$ cat src/rtl/sisc_ifetch.sv
// sisc_ifetch: instruction-fetch stage of the SISC computer.
// Holds PC and IR, fetches over a req/ack handshake, resolves branches.
module sisc_ifetch #(
  parameter int             AW       = 16,
  parameter int             DW       = 32,
  parameter logic [AW-1:0]  RESET_PC = '0
) (
  input  logic          clk,
  input  logic          rst_f,
  input  logic          fetch_go,
  input  logic          br_en,
  input  logic [3:0]    stat,
  output logic          imem_req,
  output logic [AW-1:0] imem_addr,
  input  logic [DW-1:0] imem_data,
  input  logic          imem_ack,
  output logic [DW-1:0] ir,
  output logic [3:0]    opcode,
  output logic [3:0]    mm,
  output logic [AW-1:0] pc,
  output logic          ir_valid,
  output logic          halted,
  output logic          seq_err
);

  typedef enum logic [1:0] {
    IDLE,
    REQ,
    DONE
  } state_t;

  state_t        state_q, state_d;
  logic [AW-1:0] pc_q, pc_d;
  logic [DW-1:0] ir_q, ir_d;
  logic          req_q, req_d;
  logic          irv_q, irv_d;
  logic          halted_q, halted_d;
  logic          seq_err_q, seq_err_d;

  logic [3:0]    opc;
  logic [3:0]    mmf;
  logic [31:0]   imm_zx;
  logic [31:0]   imm_sx;
  logic [AW-1:0] tgt_abs;
  logic [AW-1:0] tgt_rel;
  logic          cond_any;
  logic          cond_none;
  logic          is_bra;
  logic          is_brr;
  logic          is_bne;

  assign opc       = ir_q[31:28];
  assign mmf       = ir_q[27:24];
  assign imm_zx    = {16'h0000, ir_q[15:0]};
  assign imm_sx    = {{16{ir_q[15]}}, ir_q[15:0]};
  assign tgt_abs   = imm_zx[AW-1:0];
  assign tgt_rel   = pc_q + imm_sx[AW-1:0];
  assign cond_none = ~|(mmf & stat);
  assign cond_any  = (mmf == 4'h0) || !cond_none;
  assign is_bra    = (opc == 4'd4);
  assign is_brr    = (opc == 4'd5);
  assign is_bne    = (opc == 4'd6);

  // Next-state: fetch sequencing, branch resolution, sticky flags
  always_comb begin
    state_d   = state_q;
    pc_d      = pc_q;
    ir_d      = ir_q;
    req_d     = req_q;
    irv_d     = 1'b0;
    halted_d  = halted_q;
    seq_err_d = seq_err_q;
    unique case (state_q)
      IDLE: begin
        if (br_en) begin
          unique case (1'b1)
            is_bra:  if (cond_any)  pc_d = tgt_abs;
            is_brr:  if (cond_any)  pc_d = tgt_rel;
            is_bne:  if (cond_none) pc_d = tgt_abs;
            default: pc_d = pc_q;
          endcase
        end
        if (fetch_go && !halted_q) begin
          req_d   = 1'b1;
          state_d = REQ;
        end
      end
      REQ: begin
        if (fetch_go || br_en) seq_err_d = 1'b1;
        if (imem_ack) begin
          ir_d    = imem_data;
          pc_d    = pc_q + AW'(1);
          req_d   = 1'b0;
          irv_d   = 1'b1;
          state_d = DONE;
        end
      end
      DONE: begin
        if (fetch_go || br_en) seq_err_d = 1'b1;
        if (opc == 4'hF) halted_d = 1'b1;
        state_d = IDLE;
      end
      default: begin
        req_d   = 1'b0;
        state_d = IDLE;
      end
    endcase
  end

  // State registers with asynchronous reset to a NOOP in IR
  always_ff @(posedge clk or negedge rst_f) begin
    if (!rst_f) begin
      state_q   <= IDLE;
      pc_q      <= RESET_PC;
      ir_q      <= '0;
      req_q     <= 1'b0;
      irv_q     <= 1'b0;
      halted_q  <= 1'b0;
      seq_err_q <= 1'b0;
    end else begin
      state_q   <= state_d;
      pc_q      <= pc_d;
      ir_q      <= ir_d;
      req_q     <= req_d;
      irv_q     <= irv_d;
      halted_q  <= halted_d;
      seq_err_q <= seq_err_d;
    end
  end

  assign imem_req  = req_q;
  assign imem_addr = pc_q;
  assign ir        = ir_q;
  assign opcode    = ir_q[31:28];
  assign mm        = ir_q[27:24];
  assign pc        = pc_q;
  assign ir_valid  = irv_q;
  assign halted    = halted_q;
  assign seq_err   = seq_err_q;

endmodule

$ cat config.mk
export PLATFORM = asap7
export DESIGN_NAME = sisc_ifetch
export DESIGN_NICKNAME = d
export VERILOG_FILES = /design/src/rtl/sisc_ifetch.sv
export SDC_FILE = /design/constraint.sdc
export NUM_CORES = 1
export LEC_CHECK = 0
export ABC_CLOCK_PERIOD_IN_PS = 360
export BUFFER_PORTS_ARGS = -buffer_cell BUFx2_ASAP7_75t_R
export CAP_MARGIN = 5
export CORE_ASPECT_RATIO = 1.25
export CORE_MARGIN = 1.5
export CORE_UTILIZATION = 28
export CORNER = BC
export CTS_BUF_LIST = BUFx16f_ASAP7_75t_R
export CTS_CLUSTER_SIZE = 12
export DETAILED_ROUTE_END_ITERATION = 7
export HOLD_SLACK_MARGIN = 2.0
export SYNTH_ARGS = -nofsm -noshare
export SYNTH_HDL_FRONTEND = slang
export SYNTH_SLANG_ARGS = --single-unit
$ cat constraint.sdc
# times in ps, capacitances in fF
create_clock -name clk -period 360 [get_ports clk]
set_input_delay 54 -clock clk [delete_from_list [all_inputs] [get_ports clk]]
set_output_delay 54 -clock clk [all_outputs]
set_load 5 [all_outputs]
$ cat asap7_excerpts/config.mk
# Some lines of asap7/config.mk
# A value set with ?= is a default, which the design's own settings replace.
export DONT_USE_CELLS          = *x1p*_ASAP7* *xp*_ASAP7*
export DONT_USE_CELLS          += SDF* ICG*
export MIN_ROUTING_LAYER       ?= M2
export MIN_CLK_ROUTING_LAYER   ?= M4
export MAX_ROUTING_LAYER       ?= M7
$ cat asap7_excerpts/tech.lef
# Some lines of asap7/lef/asap7_tech_1x_201209.lef
LAYER M1
  TYPE ROUTING ;
  DIRECTION VERTICAL ;
  PITCH 0.036 ;
  WIDTH 0.018 ;
END M1
LAYER M2
  TYPE ROUTING ;
  DIRECTION HORIZONTAL ;
  WIDTH 0.018 ;
  PITCH 0.045 0.036 ;
END M2
LAYER M3
  TYPE ROUTING ;
  DIRECTION VERTICAL ;
  PITCH 0.036 ;
  WIDTH 0.018 ;
END M3
LAYER M4
  TYPE ROUTING ;
  DIRECTION HORIZONTAL ;
  PITCH 0.048 ;
  WIDTH 0.024 ;
END M4
LAYER M5
  TYPE ROUTING ;
  DIRECTION VERTICAL ;
  PITCH 0.048 ;
  WIDTH 0.024 ;
END M5
LAYER M6
  TYPE ROUTING ;
  DIRECTION HORIZONTAL ;
  PITCH 0.064 ;
  WIDTH 0.032 ;
END M6
LAYER M7
  TYPE ROUTING ;
  DIRECTION VERTICAL ;
  PITCH 0.064 ;
  WIDTH 0.032 ;
  TYPE ROUTING ;
  DIRECTION VERTICAL ;
END M7
# Some lines of asap7/lef/asap7sc7p5t_28_R_1x_220121a.lef
SITE asap7sc7p5t
  CLASS CORE ;
  SIZE 0.054 BY 0.270 ;
END asap7sc7p5t
$ cat asap7_excerpts/setRC.tcl
# Some lines of asap7/setRC.tcl
# kohm/um and fF/um, for estimates until the routed wires are extracted.
set_layer_rc -layer M2 -resistance 4.62311E-02 -capacitance 1.84542E-01
set_layer_rc -layer M3 -resistance 3.63251E-02 -capacitance 1.53955E-01
set_layer_rc -layer M4 -resistance 2.03083E-02 -capacitance 1.89434E-01
set_layer_rc -layer M5 -resistance 1.93005E-02 -capacitance 1.71593E-01
set_layer_rc -layer M6 -resistance 1.18619E-02 -capacitance 1.76146E-01
set_layer_rc -layer M7 -resistance 1.25311E-02 -capacitance 1.47030E-01
set_wire_rc -signal -resistance 3.23151E-02 -capacitance 1.73323E-01
set_wire_rc -clock -resistance 5.13971E-02 -capacitance 1.44549E-01
$ cat asap7_excerpts/cells.lib
/* An excerpt, not the whole library; the values are those that the flow read. Cells: for some kinds
   of gate, the type with the most total area after synthesis of the first run. It also covers part
   of the worst setup path after synthesis of the first run. Delay tables are given for some arcs of
   that path, cut to the rows and columns near its slews and loads. Where several tables fit an
   arc's edges, the slowest sets its delay; tables that set no delay on this path are left out. The
   other tables are samples, cut to their first index points. All files have the units and
   conditions of the first. Other cells, attributes and tables are omitted. */
/* asap7/lib/NLDM/asap7sc7p5t_AO_RVT_FF_nldm_211120.lib.gz */
library (asap7sc7p5t_AO_RVT_FF_nldm_211120) {
  delay_model : table_lookup;
  capacitive_load_unit (1,ff);
  leakage_power_unit : "1pW";
  time_unit : "1ps";
  voltage_unit : "1V";
  input_threshold_pct_fall : 50;
  input_threshold_pct_rise : 50;
  nom_temperature : 0;
  nom_voltage : 0.77;
  output_threshold_pct_fall : 50;
  output_threshold_pct_rise : 50;
  slew_lower_threshold_pct_fall : 10;
  slew_lower_threshold_pct_rise : 10;
  slew_upper_threshold_pct_fall : 90;
  slew_upper_threshold_pct_rise : 90;
  operating_conditions (PVT_0P77V_0C) {
    process : 1;
    temperature : 0;
    voltage : 0.77;
  }
  lu_table_template (delay_template_7x7_x1) {
    variable_1 : input_net_transition;
    variable_2 : total_output_net_capacitance;
  }
  power_lut_template (power_template_7x7_x1) {
    variable_1 : input_transition_time;
    variable_2 : total_output_net_capacitance;
  }
  cell (AO21x1_ASAP7_75t_R) {
    area : 0.08748;
    leakage_power () {
      value : 82.0151;
    }
    pin (Y) {
      direction : output;
      function : "(A1 * A2) + (B)";
      internal_power () {
        related_pin : "B";
        when : "(!A1 * !A2)";
        rise_power (power_template_7x7_x1) {
          index_1 ("5, 10");
          index_2 ("0.72, 1.44");
          values ( \
            "0.124563, 0.130423", \
            "0.118582, 0.123404" \
          );
        }
      }
    }
    pin (A1) {
      direction : input;
      capacitance : 0.620008;
    }
    pin (A2) {
      direction : input;
      capacitance : 0.634173;
    }
    pin (B) {
      direction : input;
      capacitance : 0.634463;
    }
  }
  cell (AOI22x1_ASAP7_75t_R) {
    area : 0.1458;
    pin (Y) {
      direction : output;
      function : "(!A1 * !B1) + (!A1 * !B2) + (!A2 * !B1) + (!A2 * !B2)";
      timing () {
        related_pin : "B1";
        timing_sense : negative_unate;
        timing_type : combinational;
        when : "(!A1 * !A2 * B2)";
        cell_fall (delay_template_7x7_x1) {
          index_1 ("40, 80");
          index_2 ("0.72, 1.44, 2.88");
          values ( \
            "11.8297, 13.8051, 17.5339", \
            "14.4947, 17.1733, 21.6688" \
          );
        }
      }
    }
    pin (A1) {
      direction : input;
      capacitance : 1.19891;
    }
    pin (A2) {
      direction : input;
      capacitance : 1.33496;
    }
    pin (B1) {
      direction : input;
      capacitance : 1.10319;
    }
    pin (B2) {
      direction : input;
      capacitance : 1.24856;
    }
  }
}
/* asap7/lib/NLDM/asap7sc7p5t_INVBUF_RVT_FF_nldm_220122.lib.gz */
library (asap7sc7p5t_INVBUF_RVT_FF_nldm_211120) {
  cell (BUFx2_ASAP7_75t_R) {
    area : 0.0729;
    leakage_power () {
      value : 86.9786;
    }
    pin (Y) {
      direction : output;
      function : "A";
    }
    pin (A) {
      direction : input;
      capacitance : 0.577042;
    }
  }
}
/* asap7/lib/NLDM/asap7sc7p5t_SIMPLE_RVT_FF_nldm_211120.lib.gz */
library (asap7sc7p5t_SIMPLE_RVT_FF_nldm_250407) {
  lu_table_template (delay_template_7x7) {
    variable_1 : input_net_transition;
    variable_2 : total_output_net_capacitance;
  }
  cell (AND2x2_ASAP7_75t_R) {
    area : 0.08748;
    cell_leakage_power : 91.3895;
    leakage_power () {
      value : 91.3895;
    }
    pin (Y) {
      direction : output;
      function : "(A * B)";
      timing () {
        related_pin : "B";
        timing_sense : positive_unate;
        timing_type : combinational;
        cell_fall (delay_template_7x7) {
          index_1 ("5, 10");
          index_2 ("1.44, 2.88");
          values ( \
            "13.9294, 16.1726", \
            "15.5715, 17.8149" \
          );
        }
      }
    }
    pin (A) {
      direction : input;
      capacitance : 0.565527;
    }
    pin (B) {
      direction : input;
      capacitance : 0.577011;
    }
  }
  cell (NAND3x1_ASAP7_75t_R) {
    area : 0.16038;
    pin (Y) {
      direction : output;
      function : "(!A) + (!B) + (!C)";
      timing () {
        related_pin : "A";
        timing_sense : negative_unate;
        timing_type : combinational;
        cell_rise (delay_template_7x7) {
          index_1 ("5, 10, 20, 40");
          index_2 ("2.88, 5.76");
          values ( \
            "13.3664, 21.1675", \
            "14.9172, 22.7867", \
            "18.2093, 26.0992", \
            "23.8799, 32.908" \
          );
        }
      }
    }
    pin (A) {
      direction : input;
      capacitance : 1.42068;
    }
    pin (B) {
      direction : input;
      capacitance : 1.38196;
    }
    pin (C) {
      direction : input;
      capacitance : 1.33341;
    }
  }
  cell (XNOR2x2_ASAP7_75t_R) {
    area : 0.16038;
    pin (Y) {
      direction : output;
      function : "(A * B) + (!A * !B)";
      timing () {
        related_pin : "B";
        timing_sense : negative_unate;
        timing_type : combinational;
        when : "!A";
        cell_fall (delay_template_7x7) {
          index_1 ("5, 10");
          index_2 ("1.44, 2.88, 5.76");
          values ( \
            "24.56, 27.1547, 31.4057", \
            "25.7601, 28.3497, 32.6001" \
          );
        }
      }
    }
    pin (A) {
      direction : input;
      capacitance : 1.08224;
    }
    pin (B) {
      direction : input;
      capacitance : 1.01434;
    }
  }
}
/* asap7/lib/NLDM/asap7sc7p5t_SEQ_RVT_FF_nldm_220123.lib */
library (asap7sc7p5t_SEQ_RVT_FF_nldm_220123) {
  lu_table_template (delay_template_7x7) {
    variable_1 : input_net_transition;
    variable_2 : total_output_net_capacitance;
  }
  power_lut_template (passive_power_template_7x1) {
    variable_1 : input_transition_time;
  }
  cell (DFFASRHQNx1_ASAP7_75t_R) {
    area : 0.37908;
    leakage_power () {
      value : 190.671;
    }
    pin (QN) {
      direction : output;
      function : "IQN";
      timing () {
        related_pin : "CLK";
        timing_sense : non_unate;
        timing_type : rising_edge;
        cell_rise (delay_template_7x7) {
          index_1 ("5, 10");
          index_2 ("2.88, 5.76");
          values ( \
            "46.3054, 55.9834", \
            "47.8334, 57.5094" \
          );
        }
      }
    }
    pin (CLK) {
      direction : input;
      capacitance : 0.503152;
      internal_power () {
        when : "(!D * !RESETN * !SETN * !QN)";
        rise_power (passive_power_template_7x1) {
          index_1 ("5, 10");
          values ( \
            "0.3345, 0.32966" \
          );
        }
      }
    }
    pin (D) {
      direction : input;
      capacitance : 0.623429;
    }
    pin (RESETN) {
      direction : input;
      capacitance : 0.802909;
    }
    pin (SETN) {
      direction : input;
      capacitance : 1.16446;
    }
    ff (IQN,IQNN) {
      clear : "!SETN";
      clocked_on : "CLK";
      next_state : "!D";
      preset : "!RESETN";
    }
  }
}
== Word level (Yosys, flattened, before mapping) ==
Cells that the tools add are included.
Storage, ports and cells
  register bits: 54
  input bits: 41
  output and inout port bits: 76
  logic and storage cells: 54
Operators by class
  $add $sub $neg: 2
  equal/unequal tests: 13
  muxes and demuxes: 15
  bitwise operators: 2
  reduce and logical (&&, ||, !) cells: 15
Operators with widths (count)
  2-to-1 mux 16 bit: 5
  case mux 16 bit (3 select lines): 1
  case mux 16 bit (2 select lines): 1
  adder 16 x 1 -> 16 bit, second input constant: 1
  adder 16 bit: 1
  equality test 4 x 3 -> 1 bit, second input constant: 3
  != test 3 bit, second input constant: 3
  AND reduction 2 bit: 4
  AND reduction 7 bit: 1
  != test 2 bit, second input constant: 3
  bitwise AND 4 bit: 1
  equality test 4 bit, second input constant: 1
  logical NOT 4 bit: 1
  2-to-1 mux 1 bit: 4
  2-to-1 mux 2 bit: 2
  != test 4 bit, second input constant: 1
  case mux 2 bit (2 select lines): 1
  OR reduction 4 bit: 1
  case mux 1 bit (3 select lines): 1
  AND reduction 3 bit: 1
  equality test 2 x 1 -> 1 bit, second input constant: 1
  equality test 2 bit, second input constant: 1
  logical NOT 2 bit: 1
  logical OR 1 bit: 2
  5 further kinds: 5

== Depth between registers and ports, before layout ==
Gate-level depths: netlist of the first run.
  depth after elaboration: 7
  gate-level depth with buffers: 11
  mapped depth without buffers: 10

== Least setup slack after synthesis of the first run ==
No wires, ideal clock.
  path kind: register to register
  from: register pc_q[1] (netlist: imem_addr[1])
  to: register pc_q[14] (netlist: imem_addr[14])
  library setup time: 14.9 ps
  arrival: 271.7 ps
  required time: 345.1 ps
  path slack: 73.4 ps
  stages on the path, launching flop included: 11
  path buffers: 0
  period minus slack after synthesis: 286.6 ps
  cell sequence: DFFASRHQNx1 INVx1 FAx1 AOI22x1 AO221x1 NAND3x1 AO21x1 XNOR2x2 AND2x2 XNOR2x2 AO221x1
Between the ends
  word-level cells in the longest chain between the ends: 5
  elaborated cells between the ends (all ways): 7
  those cells by class: add/sub: 2; mux: 5
RTL lines
  start, declared: RTL line 33  | logic [AW-1:0] pc_q, pc_d;
  start signal, assigned: RTL line 122  | pc_q <= pc_d;
  adder 16 bit: RTL line 57  | assign tgt_rel = pc_q + imm_sx[AW-1:0];
  2-to-1 mux 16 bit: RTL line 78  | is_brr: if (cond_any) pc_d = tgt_rel;
  case mux 16 bit (3 select lines): RTL line 76  | unique case (1'b1)
  2-to-1 mux 16 bit: RTL line 75  | if (br_en) begin
  case mux 16 bit (2 select lines) *: RTL line 73  | unique case (state_q)
Mark *: on every way between the ends. The rest lies on a longest branch, timed or not. The select of a mux whose other input is x is not followed.
A chain may end at the register's enable or synchronous reset.

== Worst setup path in the final report of the first run ==
  from: register pc_q[0] (netlist: imem_addr[0])
  to: register pc_q[14] (netlist: imem_addr[14])
The elaborated chain is that of the path after synthesis.

== Cells and area after synthesis of the first run, for the excerpt's cell types ==
Instances and area
  DFFASRHQNx1: count 54, total area 20.470 um^2
  AO21x1: count 57, total area 4.986 um^2
  AND2x2: count 47, total area 4.112 um^2
  BUFx2: count 41, total area 2.989 um^2
  XNOR2x2: count 18, total area 2.887 um^2
  NAND3x1: count 2, total area 0.321 um^2
  AOI22x1: count 2, total area 0.292 um^2
  types not in the excerpt (35): count 240, total area 23.401 um^2
  total: count 461, total area 59.457 um^2

== Worst setup path after synthesis of the first run, arc by arc ==
No wires, ideal clock.
Launch
  path kind: register to register
  launch clock arrival: 0.0 ps
Arc by arc
  DFFASRHQNx1: timing arc CLK->QN, edge in and out rise->rise, slew at the input 0.0 ps, output load 4.61 fF, arc delay 50.6 ps
  INVx1: timing arc A->Y, edge in and out rise->fall, slew at the input 37.3 ps, output load 7.62 fF, arc delay 30.8 ps
  FAx1: timing arc A->CON, edge in and out fall->rise, slew at the input 43.1 ps, output load 3.10 fF, arc delay 35.7 ps
  AOI22x1: timing arc B1->Y, edge in and out rise->fall, slew at the input 54.6 ps, output load 1.17 fF, arc delay 14.2 ps
  AO221x1: timing arc B2->Y, edge in and out fall->fall, slew at the input 19.5 ps, output load 2.47 fF, arc delay 29.2 ps
  NAND3x1: timing arc A->Y, edge in and out fall->rise, slew at the input 17.5 ps, output load 3.08 fF, arc delay 17.9 ps
  AO21x1: timing arc A1->Y, edge in and out rise->rise, slew at the input 28.3 ps, output load 1.01 fF, arc delay 16.4 ps
  XNOR2x2: timing arc B->Y, edge in and out rise->fall, slew at the input 9.8 ps, output load 0.58 fF, arc delay 24.2 ps
  AND2x2: timing arc B->Y, edge in and out fall->fall, slew at the input 7.3 ps, output load 0.92 fF, arc delay 13.9 ps
  XNOR2x2: timing arc B->Y, edge in and out fall->rise, slew at the input 6.2 ps, output load 0.49 fF, arc delay 19.1 ps
  AO221x1: timing arc A2->Y, edge in and out rise->rise, slew at the input 6.5 ps, output load 0.62 fF, arc delay 19.7 ps
End of the path
  arrival: 271.7 ps
  required time: 345.1 ps
  path slack: 73.4 ps

==> results of run 1 <==
## per-stage QoR
stage               hold slack [ps]   util  area, µm²  total power [mW]
global placement               41.8  0.336       69.6              1.93
detailed placement             42.7  0.336       69.6              1.94
floorplan                      37.1      -       61.8              1.74
global route                   34.1  0.345       71.5              2.24
finish                         35.7  0.345       71.5              2.16
CTS                            34.8  0.345       71.5              2.17
## registers in the layout, indices dropped and copies added, names as in the netlist
register,cells
imem_req,1
seq_err,1
ir,32
ir_valid,1
imem_addr,16
state_q,2
halted,1
## synthesized netlist by cell type (5+ instances only)
cell          n
AND2x2       47
AND3x1       10
AND4x1        9
AO21x1       57
AO221x1       6
AO22x1        6
AOI21x1       8
BUFx2        41
BUFx3         9
DFFASRHQNx1  54
INVx1        56
MAJx2         8
NAND2x1      14
NOR2x1       10
OA211x2       6
OA21x2       14
OAI21x1       8
OR2x2        17
OR3x1        12
XNOR2x1       5
XNOR2x2      18
XOR2x2       12
## worst max-delay path by stage
stage / start / to / cells past startpoint / slack (ps)
2_1_floorplan: imem_addr[1]$_DFFE_PN0P_ / imem_addr[14]$_DFFE_PN0P_ / 10 / 73
3_3_place_gp: imem_addr[1]$_DFFE_PN0P_ / imem_addr[14]$_DFFE_PN0P_ / 10 / 79
3_5_place_dp: imem_addr[0]$_DFFE_PN0P_ / imem_addr[14]$_DFFE_PN0P_ / 10 / 74
4_1_cts: imem_addr[0]$_DFFE_PN0P_ / imem_addr[14]$_DFFE_PN0P_ / 10 / 72
5_1_grt: imem_addr[0]$_DFFE_PN0P_ / imem_addr[14]$_DFFE_PN0P_ / 10 / 62
6_report: imem_addr[0]$_DFFE_PN0P_ / imem_addr[14]$_DFFE_PN0P_ / 10 / 69
## worst max-delay path: cells and delay by family, from the launching register on
| family | cells | cell delay (ps) |
|---|---|---|
| xor+xnor | 2 | 45 |
| flops | 1 | 61 |
| fa+ha+maj | 1 | 32 |
| compound gates | 4 | 84 |
| simple gates | 3 | 52 |
## per-layer routing
layer | GRT usage | up-vias | wire (µm)
M1 | - | 1698 | -
M2 | 0.122 | 2618 | 567
M3 | 0.126 | 261 | 770
M4 | 0.0200 | 71 | 124
M5 | 0.0165 | 0 | 62
M6 | 0 | 0 | 0
M7 | 0 | - | 0
## area by class of cell
| class | instances | area, µm² | share of cell area |
|---|---|---|---|
| multi-input cells | 296 | 32.2 | 0.450 |
| flip-flops and latches | 54 | 20.5 | 0.286 |
| repair buffers | 118 | 8.63 | 0.121 |
| well taps | 118 | 3.44 | 0.0481 |
| inverters | 57 | 2.51 | 0.0351 |
| tie cells | 54 | 2.36 | 0.0330 |
| clock buffers | 5 | 1.60 | 0.0224 |
| clock inverters | 3 | 0.292 | 0.00408 |
## where the power goes
part	internal (mW)	leakage (nW)	switching [mW]	total (mW)
Combinational	0.629	30.7	0.759	1.39
Clock	0.133	1.86	0.0986	0.231
Sequential	0.371	6.13	0.164	0.535
Total	1.13	38.7	1.02	2.16
## cell families after synthesis
kind of cell,share of synthesized area
AO/OA/AOI/OAI,0.221
XOR/XNOR,0.0956
adder cells (fa/ha/maj),0.0211
buffers and inverters,0.113
flip-flops,0.344
other,0.000736
AND/OR/NAND/NOR,0.204
## cells in the final DEF, fill, tap and decap left out, drive strengths merged, types with 2 or more instances in the layout
master,n
AND2,48
AND3,10
AND4,9
AND5,2
AO21,58
AO22,6
AO221,7
AO32,3
AOI21,8
AOI22,2
BUF,123
DFFASRHQN,54
INV,60
MAJ,8
NAND2,14
NAND3,2
NOR2,10
NOR3,2
OA21,14
OA211,6
OA22,2
OA221,2
OAI21,8
OAI22,2
OR2,17
OR3,12
OR4,2
OR5,3
TIEHI,54
XNOR2,23
XOR2,12
==> out/results.ini, run 1 <==
[route]
routed_wl_um=1530
vias=4648
drt_iter0_markers=128
viasPerCell=6.59
drc=0
ant_nets=0
dr.pass1.iters=3
wl_per_cell_um=2.16

[synth]
synthFlopType=DFFASRHQNx1
ys_async_sr_fraction=1.00
synth_area_leaders=DFFASRHQNx1 34%, AO21x1 8.4%, AND2x2 6.9%, BUFx2 5.0%, XNOR2x2 4.9%
postSynthAreaPerCell_um2=0.129
synth_top_area_share=0.344
seq_area_frac_synth=0.344
ys_seq_elements=54
synth_area_um2=59.5
synth_warnings=1
ys_types=42
synth_cells=461
synth_top_cell_by_area=DFFASRHQNx1

[power_and_ir_drop]
power_density_mw_per_mm2=30100
ir_drop_mv=4.36
p_leak_nw=38.7

[clocking]
clock-sinks=54
cts-root-buf=BUFx16f
cts_hold_buf=0
htreeDepth=2
path_clk_slew_ps=12
cts_buffer_depth=2
post-cts-setup-buffer-count=0
numCtsBuffers=5
post_cts_resize_count=0
clkLatencyLatePin_ps=35
cts_tree=done

[timing]
drv_slew=0
maxSlewHeadroom=0.403
fin_tns_setup_ps=0
period_share=0.807
rsz0062_at_grt=false
finalCriticalPeriod_ps=291
hold_viol=0
worst-slew-pin-transition_ps=191
setup_violations=0
fin_ws_ps=69.4
clock.fmax_mhz=3440
worst_clock_skew_ps=3.25

[critical_path]
reg2reg_from=imem_addr[0]$_DFFE_PN0P_
r2r_cells=10
critical_path_class=register to register
worstSetupEndpointType=register
critPathLaunchType=register
timing.rr.end=imem_addr[14]$_DFFE_PN0P_
cp.arrival_ps=310
max_stage_delay_ps=61
crit_fanout=9
r2r_slack_ps=69
worstPathCellList=NOR2x1 > FAx1 > AOI22x1 > AO221x1 > NAND3x1 > AO21x1 > XNOR2x2 > AND2x2 > XNOR2x2 > AO221x1
critPathRequiredTime_ps=379
cpMaxStageDelayCell=DFFASRHQNx1

[die]
core_um2=207
die_x_um=16.0
dieArea_um2=309
num_rows=59
top_level_ports=117
initial_core_util=0.287
die_y_um=19.3

[final_layout]
fin_nets=628
drive_above_1_share=0.440
fin_cells=705
area_growth_pct=20.3
diodes=0
fillCellCount=1025

[hold_path]
hold_end=state_q[1]$_DFFE_PN0P_
holdPathStages=2
hp-start=imem_ack
hp-class=input port to register

[global_routing]
grt_max_degree=55
grt_overflow=0
grt_usage=0.0589
grt_pass1_vias=4436
grt_pass1_wl_um=2350

[placed_design]
preCtsSetupSlack_ps=74.4
io_buffers=116
place_hpwl_um=1160
dp.cells=697
gp_congestion=0.537

[job]
maxCapViolCount=0

[status]
status=complete, no violations

Note: power is estimated with default switching activity, not from simulation.
==> run 2, diff against run 1 <==
ABC_AREA = 1   (was not set)
ABC_CLOCK_PERIOD_IN_PS = 260   (was 360)
clock period = 260 ps   (was 360 ps; I/O delays follow)
==> out/results.ini, run 2 <==
[status]
status=complete, no violations

[timing]
worst_clock_skew_ps=2.52  ; -0.736 ps
finalCriticalPeriod_ps=221  ; -69.9 ps
setup_violations=0  ; unchanged
worst-slew-pin-transition_ps=229  ; +38.1 ps
maxSlewHeadroom=0.284  ; -0.119
fin_tns_setup_ps=0  ; unchanged
drv_slew=0  ; unchanged
rsz0062_at_grt=false
clock.fmax_mhz=4530  ; +32%
period_share=0.849  ; +0.0417
hold_viol=0  ; unchanged
hold_ws_ps=23.1  ; -12.6 ps

[final_layout]
area_growth_pct=19.3
drive_above_1_share=0.329  ; -0.110
fin_nets=697  ; +11%
largest_reg_flops=32  ; unchanged
layout_commonest_cell=BUFx2
diodes=0  ; unchanged
final_cell_mix=116 x BUFx2, 71 x INVx1, 61 x AO21x1
fin_cells=778  ; +10%

[global_routing]
grt_usage=0.0581  ; -0.000769
grt_pass1_wl_um=2390  ; +1.7%
grt_max_degree=55  ; unchanged
grt_overflow=0  ; unchanged
grt_pass1_vias=4601  ; +3.7%

[synth]
synth_top_area_share=0.322  ; -0.0225
postSynthAreaPerCell_um2=0.121  ; -5.9%
synth_area_leaders=DFFASRHQNx1 32%, AO21x1 8.4%, AOI21x1 7.7%, OAI21x1 6.6%, AND3x1 5.5%
synthFlopType=DFFASRHQNx1
ys_async_sr_fraction=1.00  ; unchanged
ys_types=34  ; -19%
synth_comb_area_leader=compound AO/OA/AOI/OAI gates
synth_top_cell_by_area=DFFASRHQNx1
synth_area_um2=63.6  ; +7.0%
ys_seq_elements=54  ; unchanged
synth_warnings=1  ; unchanged
ys_top_cells_by_count=69 x INVx1, 61 x AO21x1, 54 x DFFASRHQNx1
synth_most_common_cell=INVx1
synth_compound_area_frac=0.266  ; +0.0449
synthAdderAreaFrac=0.00321  ; -0.0179
synth-xor-area-share=0.0555  ; -0.0402
seq_area_frac_synth=0.322  ; -0.0225
synth_cells=524  ; +14%
yosys.area_share.simple=0.222  ; +0.0185

[clocking]
clkLatencyLatePin_ps=34  ; about the same
htreeDepth=2  ; unchanged
post_cts_resize_count=0  ; unchanged
cts_hold_buf=0  ; unchanged
numCtsBuffers=5  ; unchanged
cts_buffer_depth=2  ; unchanged
cts-root-buf=BUFx16f
post-cts-setup-buffer-count=0  ; unchanged
cts_tree=done
clock-sinks=54  ; unchanged
path_clk_slew_ps=11  ; -2 ps

[die]
num_rows=61  ; +3.4%
core_um2=221  ; +6.8%
initial_core_util=0.287  ; +0.000451
die_x_um=16.5  ; +2.8%
top_level_ports=117  ; unchanged
die_y_um=19.9  ; +2.9%
dieArea_um2=327  ; +5.8%

[route]
drc=0  ; unchanged
vias=4751  ; +2.2%
wl_per_cell_um=1.98  ; -8.6%
routed-wl-m4_um=133  ; +7.3%
drt_iter0_markers=65  ; -49%
wl_m2_um=535  ; -5.6%
ant_nets=0  ; unchanged
routed_wl_um=1540  ; +0.85%
m3_length_um=784  ; +1.8%
viasPerCell=6.11  ; -7.4%
dr.pass1.iters=4  ; +1

[hold_path]
hp-class=input port to register

[critical_path]
critical_path_class=register to register
path_common_cell=AOI21x1
worstSetupEndpointType=register
max_stage_delay_ps=51  ; -9 ps
worstPathCellList=INVx1 > FAx1 > INVx1 > NAND2x1 > AOI21x1 > AOI21x1 > OR2x2 > AOI21x1 > OAI21x1 > AOI21x1
critPathRequiredTime_ps=279  ; -101 ps
crit_fanout=4  ; -5
critPathLaunchType=register
cp.arrival_ps=239  ; -71 ps
cpMaxStageDelayCell=DFFASRHQNx1

[job]
maxCapViolCount=0  ; unchanged

[power_and_ir_drop]
power_density_mw_per_mm2=45500  ; +51%
ir_drop_mv=7.51  ; +72%
p_leak_nw=39.3  ; +1.6%

[placed_design]
gp_congestion=0.535  ; -0.24%
place_hpwl_um=1230  ; +5.6%
io_buffers=116  ; unchanged
dp.cells=770  ; +10%

==> run 2: area by class of cell <==
| cell class | count | area (µm²) |
|---|---|---|
| fillers | 1135 | 146 |
| well taps | 122 | 3.56 |
| clock buffers | 5 | 1.60 |
| multi-input cells | 336 | 34.8 |
| repair buffers | 125 | 9.30 |
| tie cells | 54 | 2.36 |
| inverters | 79 | 3.63 |
| clock inverters | 3 | 0.160 |
| flip-flops and latches | 54 | 20.5 |
==> run 2: logic make-up after synthesis <==
group	after synthesis
xor+xnor	22
buf+inv	133
flops	54
fa+ha+maj	1
other cells	1
compound gates	161
simple gates	152
==> run 2: worst paths after layout <==
path	cells past startpoint	startpoint	endpoint	slack (ps)
setup reg to reg	10	ir[1]$_DFFE_PN0P_	imem_addr[6]$_DFFE_PN0P_	39
min in group asynchronous	1	rst_f	ir[5]$_DFFE_PN0P_	30
setup / recovery	10	ir[1]$_DFFE_PN0P_	imem_addr[6]$_DFFE_PN0P_	39
hold / removal	2	imem_ack	ir_valid$_DFF_PN0_	23
hold reg to reg	1	seq_err$_DFFE_PN0P_	seq_err$_DFFE_PN0P_	39
max in group asynchronous	1	rst_f	ir[18]$_DFFE_PN0P_	168
==> run 2: where the power goes <==
part / leakage (nW) / internal (mW) / switching (mW)
Sequential: 6.21 / 0.526 / 0.194
Clock: 1.71 / 0.179 / 0.123
Combinational: 31.4 / 0.960 / 1.47
Total: 39.3 / 1.66 / 1.79
==> run 2: critical path: cells and delay by family, from the launching register on <==
| kind | cells | cell delay (ps) |
|---|---|---|
| compound gates | 5 | 66 |
| flops | 1 | 51 |
| buf+inv | 2 | 34 |
| simple gates | 2 | 30 |
| fa+ha+maj | 1 | 24 |
==> run 2: routing by layer <==
metal	global-route usage	vias to the layer above	share of wire
M7	0	-	0
M6	0	0	0
M5	0.0217	0	0.055
M4	0.0237	71	0.086
M3	0.125	237	0.51
M2	0.112	2582	0.35
M1	-	1861	-
==> run 2: through the flow <==
| step | setup slack [ps] | util | cell area, µm² | power (mW) |
|---|---|---|---|---|
| 2_1_floorplan | 34.4 | - | 65.9 | 2.87 |
| 3_3_place_gp | 42.3 | 0.335 | 74.1 | 3.17 |
| 3_5_place_dp | 40.4 | 0.335 | 74.1 | 3.18 |
| 4_1_cts | 37.6 | 0.343 | 75.9 | 3.48 |
| 5_1_grt | 28.7 | 0.343 | 75.9 | 3.60 |
| 6_report | 39.3 | 0.343 | 75.9 | 3.45 |
